`src/rtl/mxalun_seq.sv`:
```
// rtl/mxalun_seq.sv - byte-serial ALU with valid/ready handshake and flag outputs
//
// Purpose: accepts opcode/operands on an in_valid & in_ready edge, then works
// through the operands one byte per clock, LSB byte first, chaining the carry
// between bytes. When every byte is done the result and flags are held with
// out_valid until the consumer takes them.
//
// Ports:
//   clk        rising-edge clock
//   rst        synchronous active-high reset
//   cs_n       chip select, active low; high blocks acceptance only
//   in_valid   opcode/operands valid
//   in_ready   block can accept (IDLE and selected)
//   opcode     operation select (4 bits)
//   a, b       operands (WIDTH bits)
//   cin        carry in, used by ADC/SBB
//   out_valid  result valid (DONE)
//   out_ready  consumer accepts result
//   f          result (WIDTH bits)
//   carry      carry out of the top byte / not-borrow for subtract forms
//   zero       arithmetic/logic result is all zeros
//   a_b        captured a equals captured b

module mxalun_seq #(
    parameter int WIDTH = 16
) (
    input  logic             clk,
    input  logic             rst,
    input  logic             cs_n,
    input  logic             in_valid,
    output logic             in_ready,
    input  logic [3:0]       opcode,
    input  logic [WIDTH-1:0] a,
    input  logic [WIDTH-1:0] b,
    input  logic             cin,
    output logic             out_valid,
    input  logic             out_ready,
    output logic [WIDTH-1:0] f,
    output logic             carry,
    output logic             zero,
    output logic             a_b
);

    localparam int NBYTES = WIDTH / 8;
    localparam int CW     = $clog2(NBYTES) + 1;
    localparam logic [CW-1:0] LAST_BYTE = CW'(NBYTES - 1);

    localparam logic [3:0] OP_ADD  = 4'h0;
    localparam logic [3:0] OP_ADC  = 4'h1;
    localparam logic [3:0] OP_SUB  = 4'h2;
    localparam logic [3:0] OP_SBB  = 4'h3;
    localparam logic [3:0] OP_AND  = 4'h4;
    localparam logic [3:0] OP_OR   = 4'h5;
    localparam logic [3:0] OP_XOR  = 4'h6;
    localparam logic [3:0] OP_NOT  = 4'h7;
    localparam logic [3:0] OP_PASA = 4'h8;
    localparam logic [3:0] OP_PASB = 4'h9;
    localparam logic [3:0] OP_INC  = 4'hA;
    localparam logic [3:0] OP_DEC  = 4'hB;
    localparam logic [3:0] OP_NAND = 4'hC;
    localparam logic [3:0] OP_NOR  = 4'hD;
    localparam logic [3:0] OP_XNOR = 4'hE;
    localparam logic [3:0] OP_CMP  = 4'hF;

    typedef enum logic [1:0] {
        IDLE = 2'd0,
        RUN  = 2'd1,
        DONE = 2'd2
    } state_t;

    state_t state;
    state_t state_next;

    logic [3:0]       op_q;
    logic [WIDTH-1:0] a_q;
    logic [WIDTH-1:0] b_q;
    logic             cin_q;
    logic [CW-1:0]    cnt;
    logic [WIDTH-1:0] f_q;
    logic             carry_q;
    logic             zero_q;
    logic             a_b_q;

    logic             accept;
    logic             release_result;
    logic             last_byte;

    logic [7:0]       a_byte;
    logic [7:0]       b_byte;
    logic [7:0]       b_op;
    logic             c_first;
    logic             c_in;
    logic             is_arith;
    logic [8:0]       sum;
    logic [7:0]       res_byte;
    logic [7:0]       f_byte;

    assign in_ready       = (state == IDLE) & ~cs_n;
    assign accept         = in_valid & in_ready;
    assign out_valid      = (state == DONE);
    assign release_result = out_valid & out_ready;
    assign last_byte      = (cnt == LAST_BYTE);

    assign f     = f_q;
    assign carry = carry_q;
    assign zero  = zero_q;
    assign a_b   = a_b_q;

    // State register
    always_ff @(posedge clk) begin
        if (rst) begin
            state <= IDLE;
        end else begin
            state <= state_next;
        end
    end

    // Next-state logic
    always_comb begin
        state_next = state;
        case (state)
            IDLE: if (accept)         state_next = RUN;
            RUN:  if (last_byte)      state_next = DONE;
            DONE: if (release_result) state_next = IDLE;
            default:                  state_next = IDLE;
        endcase
    end

    // Pick the operand bytes addressed by the byte counter
    always_comb begin
        a_byte = '0;
        b_byte = '0;
        for (int i = 0; i < NBYTES; i++) begin
            if (cnt == CW'(i)) begin
                a_byte = a_q[8*i +: 8];
                b_byte = b_q[8*i +: 8];
            end
        end
    end

    // Byte slice: the adder sees a + b_op + c_in. Subtract forms invert b,
    // INC/DEC replace b with a constant so one adder covers every arithmetic op.
    always_comb begin
        b_op     = b_byte;
        c_first  = 1'b0;
        is_arith = 1'b1;
        case (op_q)
            OP_ADD:  begin b_op = b_byte;  c_first = 1'b0;  end
            OP_ADC:  begin b_op = b_byte;  c_first = cin_q; end
            OP_SUB:  begin b_op = ~b_byte; c_first = 1'b1;  end
            OP_SBB:  begin b_op = ~b_byte; c_first = cin_q; end
            OP_CMP:  begin b_op = ~b_byte; c_first = 1'b1;  end
            OP_INC:  begin b_op = 8'h00;   c_first = 1'b1;  end
            OP_DEC:  begin b_op = 8'hFF;   c_first = 1'b0;  end
            default: begin b_op = b_byte;  is_arith = 1'b0; end
        endcase

        // Only the first byte uses the opcode carry-in; later bytes take the chain
        c_in = (cnt == '0) ? c_first : carry_q;
        sum  = {1'b0, a_byte} + {1'b0, b_op} + {8'h00, c_in};

        res_byte = sum[7:0];
        case (op_q)
            OP_AND:  res_byte = a_byte & b_byte;
            OP_OR:   res_byte = a_byte | b_byte;
            OP_XOR:  res_byte = a_byte ^ b_byte;
            OP_NOT:  res_byte = ~a_byte;
            OP_PASA: res_byte = a_byte;
            OP_PASB: res_byte = b_byte;
            OP_NAND: res_byte = ~(a_byte & b_byte);
            OP_NOR:  res_byte = ~(a_byte | b_byte);
            OP_XNOR: res_byte = ~(a_byte ^ b_byte);
            default: res_byte = sum[7:0];
        endcase

        // CMP reports a-b through the flags but leaves f equal to a
        f_byte = (op_q == OP_CMP) ? a_byte : res_byte;
    end

    // Capture and byte-serial datapath
    always_ff @(posedge clk) begin
        if (rst) begin
            op_q    <= '0;
            a_q     <= '0;
            b_q     <= '0;
            cin_q   <= 1'b0;
            cnt     <= '0;
            f_q     <= '0;
            carry_q <= 1'b0;
            zero_q  <= 1'b0;
            a_b_q   <= 1'b0;
        end else if (accept) begin
            op_q    <= opcode;
            a_q     <= a;
            b_q     <= b;
            cin_q   <= cin;
            cnt     <= '0;
            carry_q <= 1'b0;
            zero_q  <= 1'b0;
            a_b_q   <= (a == b);
        end else if (state == RUN) begin
            cnt <= cnt + 1'b1;
            for (int i = 0; i < NBYTES; i++) begin
                if (cnt == CW'(i)) begin
                    f_q[8*i +: 8] <= f_byte;
                end
            end
            // After the last byte this holds the carry out of the top byte
            carry_q <= is_arith ? sum[8] : 1'b0;
            // Zero accumulates across bytes; the first byte starts it fresh
            zero_q  <= ((cnt == '0) ? 1'b1 : zero_q) & (res_byte == 8'h00);
        end
    end

endmodule

```
`config.mk`:
```
export PLATFORM = asap7
export DESIGN_NAME = mxalun_seq
export DESIGN_NICKNAME = d
export VERILOG_FILES = /design/src/rtl/mxalun_seq.sv
export SDC_FILE = /design/constraint.sdc
export NUM_CORES = 1
export LEC_CHECK = 0
export BUFFER_PORTS_ARGS = -buffer_cell BUFx2_ASAP7_75t_R
export CORE_ASPECT_RATIO = 1.4
export CORE_UTILIZATION = 30
export CORNER = BC
export CTS_CLUSTER_DIAMETER = 30
export CTS_CLUSTER_SIZE = 20
export DETAILED_ROUTE_END_ITERATION = 7
export HOLD_SLACK_MARGIN = 2.0
export PLACE_DENSITY_LB_ADDON = 0.05
export SKIP_CTS_REPAIR_TIMING = 1
export SLEW_MARGIN = 20
export SYNTH_ARGS = -nofsm -noshare
export SYNTH_HDL_FRONTEND = slang
export SYNTH_SLANG_ARGS = --single-unit
export TNS_END_PERCENT = 1
```
`constraint.sdc`:
```
# times in ps, capacitances in fF
create_clock -name clk -period 430 [get_ports clk]
set_clock_uncertainty 20 [all_clocks]
set_input_delay 64.5 -clock clk [delete_from_list [all_inputs] [get_ports clk]]
set_output_delay 64.5 -clock clk [all_outputs]
set_load 5 [all_outputs]
```
## Word-level counts from Yosys, hierarchy flattened

Index checks and enable logic that the tools add are counted.

- Bits in registers: 60
- Output and inout bits: 21

- Multiplexer cells: 16
- Reductions and logical operators: 12
- Bitwise gates (word level): 14
- Add/subtract/negate cells: 3
- Equality and inequality tests: 22

Operators by type and width:

| cell | count |
|---|---|
| case mux 8 bit (9 select lines) | 1 |
| two-way mux 8 bit | 5 |
| inverter 8 bit | 5 |
| equality test 4 bit (second input constant) | 8 |
| case mux 8 bit (3 select lines) | 1 |
| equality test 16 bit | 1 |
| equality test 4 x 3 -> 1 bit (second input constant) | 4 |
| adder 8 x 8 -> 9 bit | 1 |
| adder 9 x 1 -> 9 bit | 1 |
| AND reduction 3 bit | 3 |
| AND 8 bit | 1 |
| equality test 4 x 2 -> 1 bit (second input constant) | 2 |
| logical NOT 8 bit | 1 |
| OR 8 bit | 1 |
| XOR 8 bit | 1 |
| OR reduction 7 bit | 1 |
| two-way mux 2 bit | 3 |
| case mux 2 bit (3 select lines) | 1 |
| OR reduction 3 bit | 2 |
| AND 1 bit | 4 |
| equality test 2 x 1 -> 1 bit (second input constant) | 2 |
| equality test 4 x 1 -> 1 bit (second input constant) | 1 |
| logical NOT 2 bit | 2 |
| logical NOT 4 bit | 1 |
| 8 further kinds | 14 |

## Depth between registers and ports, before layout

Gate-level depths: netlist of the first run.

- Word-level depth: 10
- Mapped depth: 19
- Depth with buffers taken out: 17

## Least setup slack after synthesis of the first run

Ideal clock, no wire load.

- Kind: reg2reg
- Start: register op_q[2]
- End: register f_q[6], in the netlist f[6]
- Setup slack: 7.0 ps
- Setup time: 9.2 ps
- Clock period less this slack: 423.0 ps
- Arrival time: 393.8 ps
- Cell stages (with the launch flop): 19
- Path buffers: 2
- Path through: DFFHQNx1 > INVx1 > BUFx2 > BUFx2 > OR3x1 > AND4x1 > AO21x1 > FAx1 > INVx1 > FAx1 > INVx1 > AND2x2 > OA211x2 > OA221x2 > OA21x2 > XNOR2x1 > AND2x2 > OR3x1 > AO32x1

- Longest elaborated chain between the ends: 7
- Elaborated cells on any way between the ends: 25
- Those cells by class: add/sub (2); eq/ne (15); mux (5); reduce/logical (3)

RTL lines:

| what | RTL line | text |
|---|---|---|
| from (decl) | 74 | `logic [3:0] op_q;` |
| from (signal assigned) | 193 | `op_q <= opcode;` |
| equality test 4 bit (tied with other cells) | 147, 177 |  |
| OR reduction 3 bit (no line) / OR reduction 2 bit (equally long branches) | - |  |
| case mux 8 bit (3 select lines) / case mux 1 bit (2 select lines) (equally long branches) | 147 | `case (op_q)` |
| adder 8 x 8 -> 9 bit / two-way mux 1 bit (equally long branches) | 160, 159 |  |
| adder 9 x 1 -> 9 bit | 160 | `sum = {1'b0, a_byte} + {1'b0, b_op} + {8'h00, c_in};` |
| case mux 8 bit (9 select lines) | 163 | `case (op_q)` |
| two-way mux 8 bit * | 177 | `f_byte = (op_q == OP_CMP) ? a_byte : res_byte;` |
| to (signal, indexed assignment) | 205 | `f_q[8*i +: 8] <= f_byte;` |
| to (decl) | 79 | `logic [WIDTH-1:0] f_q;` |

Mark *: on every way between the ends. The rest lies on a longest branch, timed or not.
A chain may end at the register's enable or synchronous reset.

## Worst setup path in the final report of the first run

- Start: register cnt[0]
- End: register f_q[4], in the netlist f[4]

- Longest elaborated chain between the ends: 9
- Elaborated cells on any way between the ends: 21
- Those cells by class: add/sub (2); eq/ne (1); mux (8); bitwise (8); reduce/logical (2)

RTL lines:

| what | RTL line | text |
|---|---|---|
| from (decl) | 78 | `logic [CW-1:0] cnt;` |
| from (signal assigned) | 202 | `cnt <= cnt + 1'b1;` |
| logical NOT 2 bit | 134, 159, 204 |  |
| two-way mux 8 bit (2 in series) | 134 | `if (cnt == CW'(i)) begin` |
| inverter 8 bit | 150, 151, 152 |  |
| case mux 8 bit (3 select lines) | 147 |  |
| adder 8 x 8 -> 9 bit | 160 |  |
| adder 9 x 1 -> 9 bit | 160 |  |
| case mux 8 bit (9 select lines) | 163 |  |
| two-way mux 8 bit | 177 |  |

Parallel ways exist; a longest one is shown, timed or not.

==> results of run 1 <==
metal layers:
metal / share of wire / GRT usage
M2: 0.38 / 0.1517
M3: 0.55 / 0.1772
M4: 0.040 / 0.01677
M5: 0.031 / 0.02337
M6: 0 / 0
M7: 0 / 0
power by group through the flow:
stage               clock network [uW]  logic, uW  registers, uW
finish                             176        305            239
global route                       185        318            240
CTS                                180        307            240
detailed placement                   0        306            247
global placement                     0        306            247
floorplan                            0        270            245
area by class of cell:
cell class | instances | area, um^2 | share of cell area
Clock buffer | 13 | 1.575 | 0.02060
Clock inverter | 3 | 0.2187 | 0.002862
Inverter | 57 | 2.522 | 0.03300
Multi-Input combinational cell | 412 | 44.73 | 0.5853
Sequential cell | 60 | 17.50 | 0.2289
Tap cell | 132 | 3.849 | 0.05036
Timing Repair Buffer | 78 | 6.036 | 0.07898
worst register-to-register path: cells and delay by family, from the launching register on:
kind                     cells  stage delay [ps]
AO/OA/AOI/OAI                5              100
XOR/XNOR                     1               24
adder cells (fa/ha/maj)      2               47
buffers and inverters        4               64
flip-flops                   1               48
AND/OR/NAND/NOR              4               90
cells in the mapped netlist (all sizes together) (4+ instances only):
library cell,count
AND2,24
AND3,20
AND4,8
AO21,51
AO32,15
AOI21,10
BUF,53
DFFHQN,60
INV,57
MAJ,8
NAND2,67
NOR2,21
OA21,12
OA211,72
OAI21,5
OAI22,4
OR2,15
OR3,14
OR4,6
XNOR2,21
XOR2,16
per-stage QoR:
stage / util / area [um^2] / hold slack (ps) / cells
after floorplan: - / 69.07 / 14.02 / 582
after global placement: 0.3286 / 74.64 / 15.98 / 739
after detailed placement: 0.3286 / 74.64 / 15.86 / 739
after CTS: 0.3365 / 76.43 / 10.73 / 755
after global routing: 0.3365 / 76.43 / 11.13 / 755
final: 0.3365 / 76.43 / 13.02 / 755
path summary, 6_finish.rpt:
check                 start  cells past startpoint        to  slack (ps)
hold / removal    out_ready                      3  state[1]          13
setup reg to reg     cnt[0]                     16      f[4]          30
setup / recovery     cnt[0]                     16      f[4]          30
hold reg to reg         a_b                      1       a_b          16
state kept, by name (all words and copies together), names as in the netlist:
name and cells:
state 2, cnt 2, op_q 4, b_q 16, carry 1, a_b 1
zero 1, f 16, cin_q 1, a_q 16
kinds of logic after synthesis:
| logic type | Yosys count | synth area share |
|---|---|---|
| compound gates | 185 | 0.3031 |
| xor+xnor | 37 | 0.08634 |
| fa+ha+maj | 10 | 0.02111 |
| buf+inv | 110 | 0.09901 |
| flops | 60 | 0.2533 |
| simple gates | 180 | 0.2371 |
cell usage in the layout, fill, tap and decap left out, types with 4 or more instances in the layout:
cell       n
AO21x1    51
XNOR2x2   19
AND3x1    20
OR2x2     15
OR4x1      5
NOR2x1    21
BUFx4      9
MAJx2      8
AND4x1     8
XOR2x2    16
OR3x1     14
OA21x2    12
OAI22x1    4
BUFx2     65
AND2x2    24
AOI21x1   10
AO32x1    15
BUFx3     14
INVx1     55
DFFHQNx1  60
OAI21x1    5
NAND2x1   67
OA211x2   72
==> metrics.csv, run 1 <==
stage;metric;value;unit
run_status;status;complete, no violations;
power_and_ir_drop;Psw;249.4;uW
die;number of I/O pins;63;
drt;DRT Pass-1 Iters;3;
sta;Slew Viols, Final;0;
hold_path;worst min path class;in -> reg;
die;starting density of the core;0.3041;
sta;final setup fails;0;
synth;post-synth top area share;0.2533;
power_and_ir_drop;Static Leakage;0.05155;uW
worst_setup_path;element type at the critical path end;flip-flop;
final_layout;layout cell share with drive strength beyond 1;0.4334;
drt;wire length on M2;710;um
final_layout;ant diodes;0;
placed_design;pre-CTS WS;30.32;ps
synth;Main synth FF type;DFFHQNx1;
sta;Final Hold Vio Count;0;
power_and_ir_drop;pwr dens;9429;nW/um^2
die;Die H;19.95;um
power_and_ir_drop;VDD IR-drop max;2.043;mV
power_and_ir_drop;Flop pwr share;0.332;
synth;synthesis-stage register bit count;60;
worst_setup_path;critical path startpoint category;flip-flop;
clock_tree;Worst-path clk slew;16;ps
die;Chip Width;14.82;um
worst_setup_path;Buf+Inv Stages, Crit Path;4;
final_layout;final net count;662;
final_layout;# fillers;1196;
drt;Via density;7.135;
drt;WL/cell;2.498;um
clock_tree;Longest Clk Path Bufs;2;
sta;total negative slack;0;ps
synth;Synth area leader;DFFHQNx1;
power_and_ir_drop;Clock power frac;0.245;
worst_setup_path;CP arrival;421;ps
synth;sequential share of the synthesized area;0.2533;
global_routing;first-pass GRT wire length;2.828;mm
sta;Rel. slew slack;0.6213;
synth;Syn Nets;626;
worst_setup_path;slowest CP cell;DFFHQNx1;
synth;Area contributors post-synth;DFFHQNx1 (25%), OA211x2 (12%), NAND2x1 (8.5%), AO21x1 (6.5%), BUFx2 (4.9%);
drt;routed wl M4;76;um
power_and_ir_drop;power share of the combinational group;0.423;
synth;Syn Area/Cell;0.1187;um^2
placed_design;dpl hpwl;1.488;mm
global_routing;vias in the first global route;5036;
flow_run;MaxCap Viol Count;0;
drt;Vias;5387;
drt;1st-iter DRT viols;103;
worst_setup_path;worst-path cell chain;BUFx6f, NAND2x1, OA211x2, INVx2, FAx1, INVx1, FAx1, INVx1, AND2x2, OA211x2, OA21x2, XOR2x2, AOI221x1, AND2x2, OAI22x1, AND2x2;
clock_tree;CTS Sinks;60;
power_and_ir_drop;total power;720.6;uW
worst_setup_path;Top delay family on crit path;compound AO/OA/AOI/OAI gates;
worst_setup_path;Crit path largest cell delay;48;ps
synth;Mapped Cells;582;
drt;DRT antenna net count;0;
clock_tree;clk root buf;BUFx4;
sta;crit share post-route;0.9305;
sta;fin crit period;400.1;ps
synth;Yosys Warn Count;1;
clock_tree;CTS tree;built;
global_routing;gr usage total;0.07705;
sta;Max Clk Rate;2499;MHz
final_layout;Area growth, synth to finish;10.66;%
worst_setup_path;crit-path max FO;34;
sta;Slew @ Worst Pin;121.2;ps
die;die area;295.7;um^2
drt;routed length on M3;1.039;mm
global_routing;largest net degree at the start of global routing;50;
drt;# DRC;0;
die;row cnt;66;
worst_setup_path;Critical Path RT;451;ps
global_routing;total gr overflow;0;
synth;Mapped Area;69.07;um^2
clock_tree;Clock Latency Late Sink;48;ps
clock_tree;H-tree depth;3;
placed_design;IO buf count;62;
clock_tree;CTS Buf Count;9;
power_and_ir_drop;Int Pwr;471.2;uW
worst_setup_path;crit-path most repeated cell;AND2x2;
sta;RSZ-0062 raised after global routing;no;
worst_setup_path;critical path class;reg -> reg;
synth;library cells used by synthesis;41;
die;core area;227.1;um^2
synth;post-synthesis async set-or-reset flop share;0;
power_and_ir_drop;switch share;0.3461;
drt;wirelength, routed;1.886;mm
sta;worst setup margin;29.89;ps
placed_design;routability cong.;0.5812;
(Power assumes the default switching activity.)
==> run 2: changes to the inputs <==
- CTS_BUF_LIST: not set -> BUFx8_ASAP7_75t_R
- clock period: 430 -> 337 ps (I/O delays scaled with it)
==> run 2 against run 1 <==
  * The flow now finishes with violations (setup timing)
  * Sequential cell count did not move
  * Final cell count increased by 6.2%
  * Cell area grew 5.7%
  * Count of clock-buffer cells in the layout down 4
  * Non-clock buffer count is 47 higher
  * Largest cell class unchanged
  * Largest power group unchanged
  * Highest routed layer unchanged
==> metrics.csv, run 2 (same netlist as run 1, synthesis figures left out) <==
stage;metric;value;unit
power_and_ir_drop;pwr dens;12060;nW/um^2
global_routing;gr usage total;0.07952;
worst_setup_path;CP arrival;391;ps
clock_tree;Clock Latency Late Sink;42;ps
drt;DRT Pass-1 Iters;3;
final_layout;ant diodes;0;
final_layout;commonest non-fill, non-tap cells in the layout;OA211x2 (72), NAND2x1 (67), BUFx2 (62), BUFx3 (62);
placed_design;routability cong.;0.5632;
die;die area;295.7;um^2
drt;WL/cell;2.398;um
run_status;status;complete, but fails checks;
drt;routed length on M3;1.066;mm
flow_run;MaxCap Viol Count;0;
worst_setup_path;critical path startpoint category;flip-flop;
sta;RSZ-0062 raised after global routing;yes;
worst_setup_path;critical path class;reg -> reg;
final_layout;Multi-input gate area;44.75;um^2
final_layout;final net count;709;
final_layout;design area;80.77;um^2
global_routing;vias in the first global route;5262;
clock_tree;Worst-path clk slew;12;ps
clock_tree;Longest Clk Path Bufs;2;
clock_tree;CTS tree;built;
worst_setup_path;element type at the critical path end;flip-flop;
final_layout;commonest non-fill, non-tap cell in the layout;OA211x2;
clock_tree;CTS Sinks;60;
drt;routed wl M4;88;um
global_routing;total gr overflow;0;
clock_tree;CTS Buf Count;9;
worst_setup_path;worst r2r path cells;15;
worst_setup_path;crit-path max FO;5;
die;row cnt;66;
sta;Slew @ Worst Pin;143.9;ps
die;number of I/O pins;63;
power_and_ir_drop;total power;974.5;uW
sta;Max Clk Rate;2688;MHz
final_layout;Reg area;17.54;um^2
sta;Rel. slew slack;0.5504;
final_layout;# fillers;1218;
power_and_ir_drop;Static Leakage;0.05645;uW
sta;final setup fails;15;
drt;Via density;6.918;
sta;Final Hold Vio Count;0;
hold_path;worst hold path depth;3;
clock_tree;H-tree depth;3;
power_and_ir_drop;VDD IR-drop max;2.500;mV
die;starting density of the core;0.3041;
placed_design;dpl cell area;78.48;um^2
run_status;failing checks;setup timing;
drt;# DRC;0;
drt;wirelength, routed;1.923;mm
final_layout;fin util;0.3557;
sta;crit share post-route;1.104;
drt;DRT antenna net count;0;
die;Die H;19.95;um
drt;1st-iter DRT viols;105;
final_layout;layout cell share with drive strength beyond 1;0.4761;
die;core area;227.1;um^2
clock_tree;clk root buf;BUFx8;
worst_setup_path;Critical Path RT;356;ps
sta;worst setup margin;-34.98;ps
die;Chip Width;14.82;um
global_routing;largest net degree at the start of global routing;57;
global_routing;first-pass GRT wire length;2.925;mm
sta;fin crit period;372.0;ps
drt;Vias;5548;
sta;Slew Viols, Final;0;
placed_design;dpl hpwl;1.550;mm
placed_design;IO buf count;62;
final_layout;Area growth, synth to finish;16.95;%
drt;wire length on M2;710;um
hold_path;worst min path class;in -> reg;
-- run 2: cell type report --
| cell class | instances | area share |
|---|---|---|
| Tap cell | 132 | 0.04765 |
| Multi-Input combinational cell | 412 | 0.5540 |
| Sequential cell | 60 | 0.2171 |
| Timing Repair Buffer | 125 | 0.1249 |
| Clock inverter | 7 | 0.005415 |
| Clock buffer | 9 | 0.01949 |
| Inverter | 57 | 0.03141 |
-- run 2: routing by layer --
| layer | vias to the layer above | global-route usage | share of wire |
|---|---|---|---|
| M4 | 52 | 0.01978 | 0.046 |
| M6 | 0 | 0 | 0 |
| M7 | - | 0 | 0 |
| M2 | 3097 | 0.1545 | 0.37 |
| M1 | 2199 | - | - |
| M3 | 200 | 0.1842 | 0.55 |
| M5 | 0 | 0.02229 | 0.030 |
-- run 2: power breakdown --
| part | leakage, uW | internal [uW] | switching, uW | total, uW |
|---|---|---|---|---|
| sequential | 0.00991 | 294 | 12.8 | 307 |
| clock | 0.00163 | 128 | 113 | 241 |
| combinational | 0.0449 | 220 | 206 | 426 |
-- run 2: final timing paths --
path                            startpoint  slack [ps]       end
worst min-delay path             out_ready           6  state[1]
worst min register to register         a_b          16       a_b
worst max-delay path               op_q[2]         -35     f[14]
worst max register to register     op_q[2]         -35     f[14]
-- run 2: stage by stage --
step / hold slack, ps / worst slack, ps / instances / TNS (ps)
6_report: 6.361 / -34.98 / 802 / -239.8
5_1_grt: 4.817 / -44.78 / 802 / -390.9
4_1_cts: 2.563 / -38.42 / 800 / -331.7
3_5_place_dp: 15.67 / -42.73 / 784 / -412.7
3_3_place_gp: 15.35 / -39.70 / 784 / -394.4
2_1_floorplan: 14.02 / -61.76 / 582 / -471.2
-- run 2: critical path, cell delays in order, from the launching register on --
cell,delay [ps]
DFFHQNx2,50
OR4x2,35
OA21x2,15
OA211x2,24
FAx1,20
INVx1,15
FAx1,22
INVx1,11
AND2x2,16
OA211x2,23
OA221x2,23
OA21x2,18
XNOR2x1,15
AND2x2,16
OR3x1,21
AO32x1,22
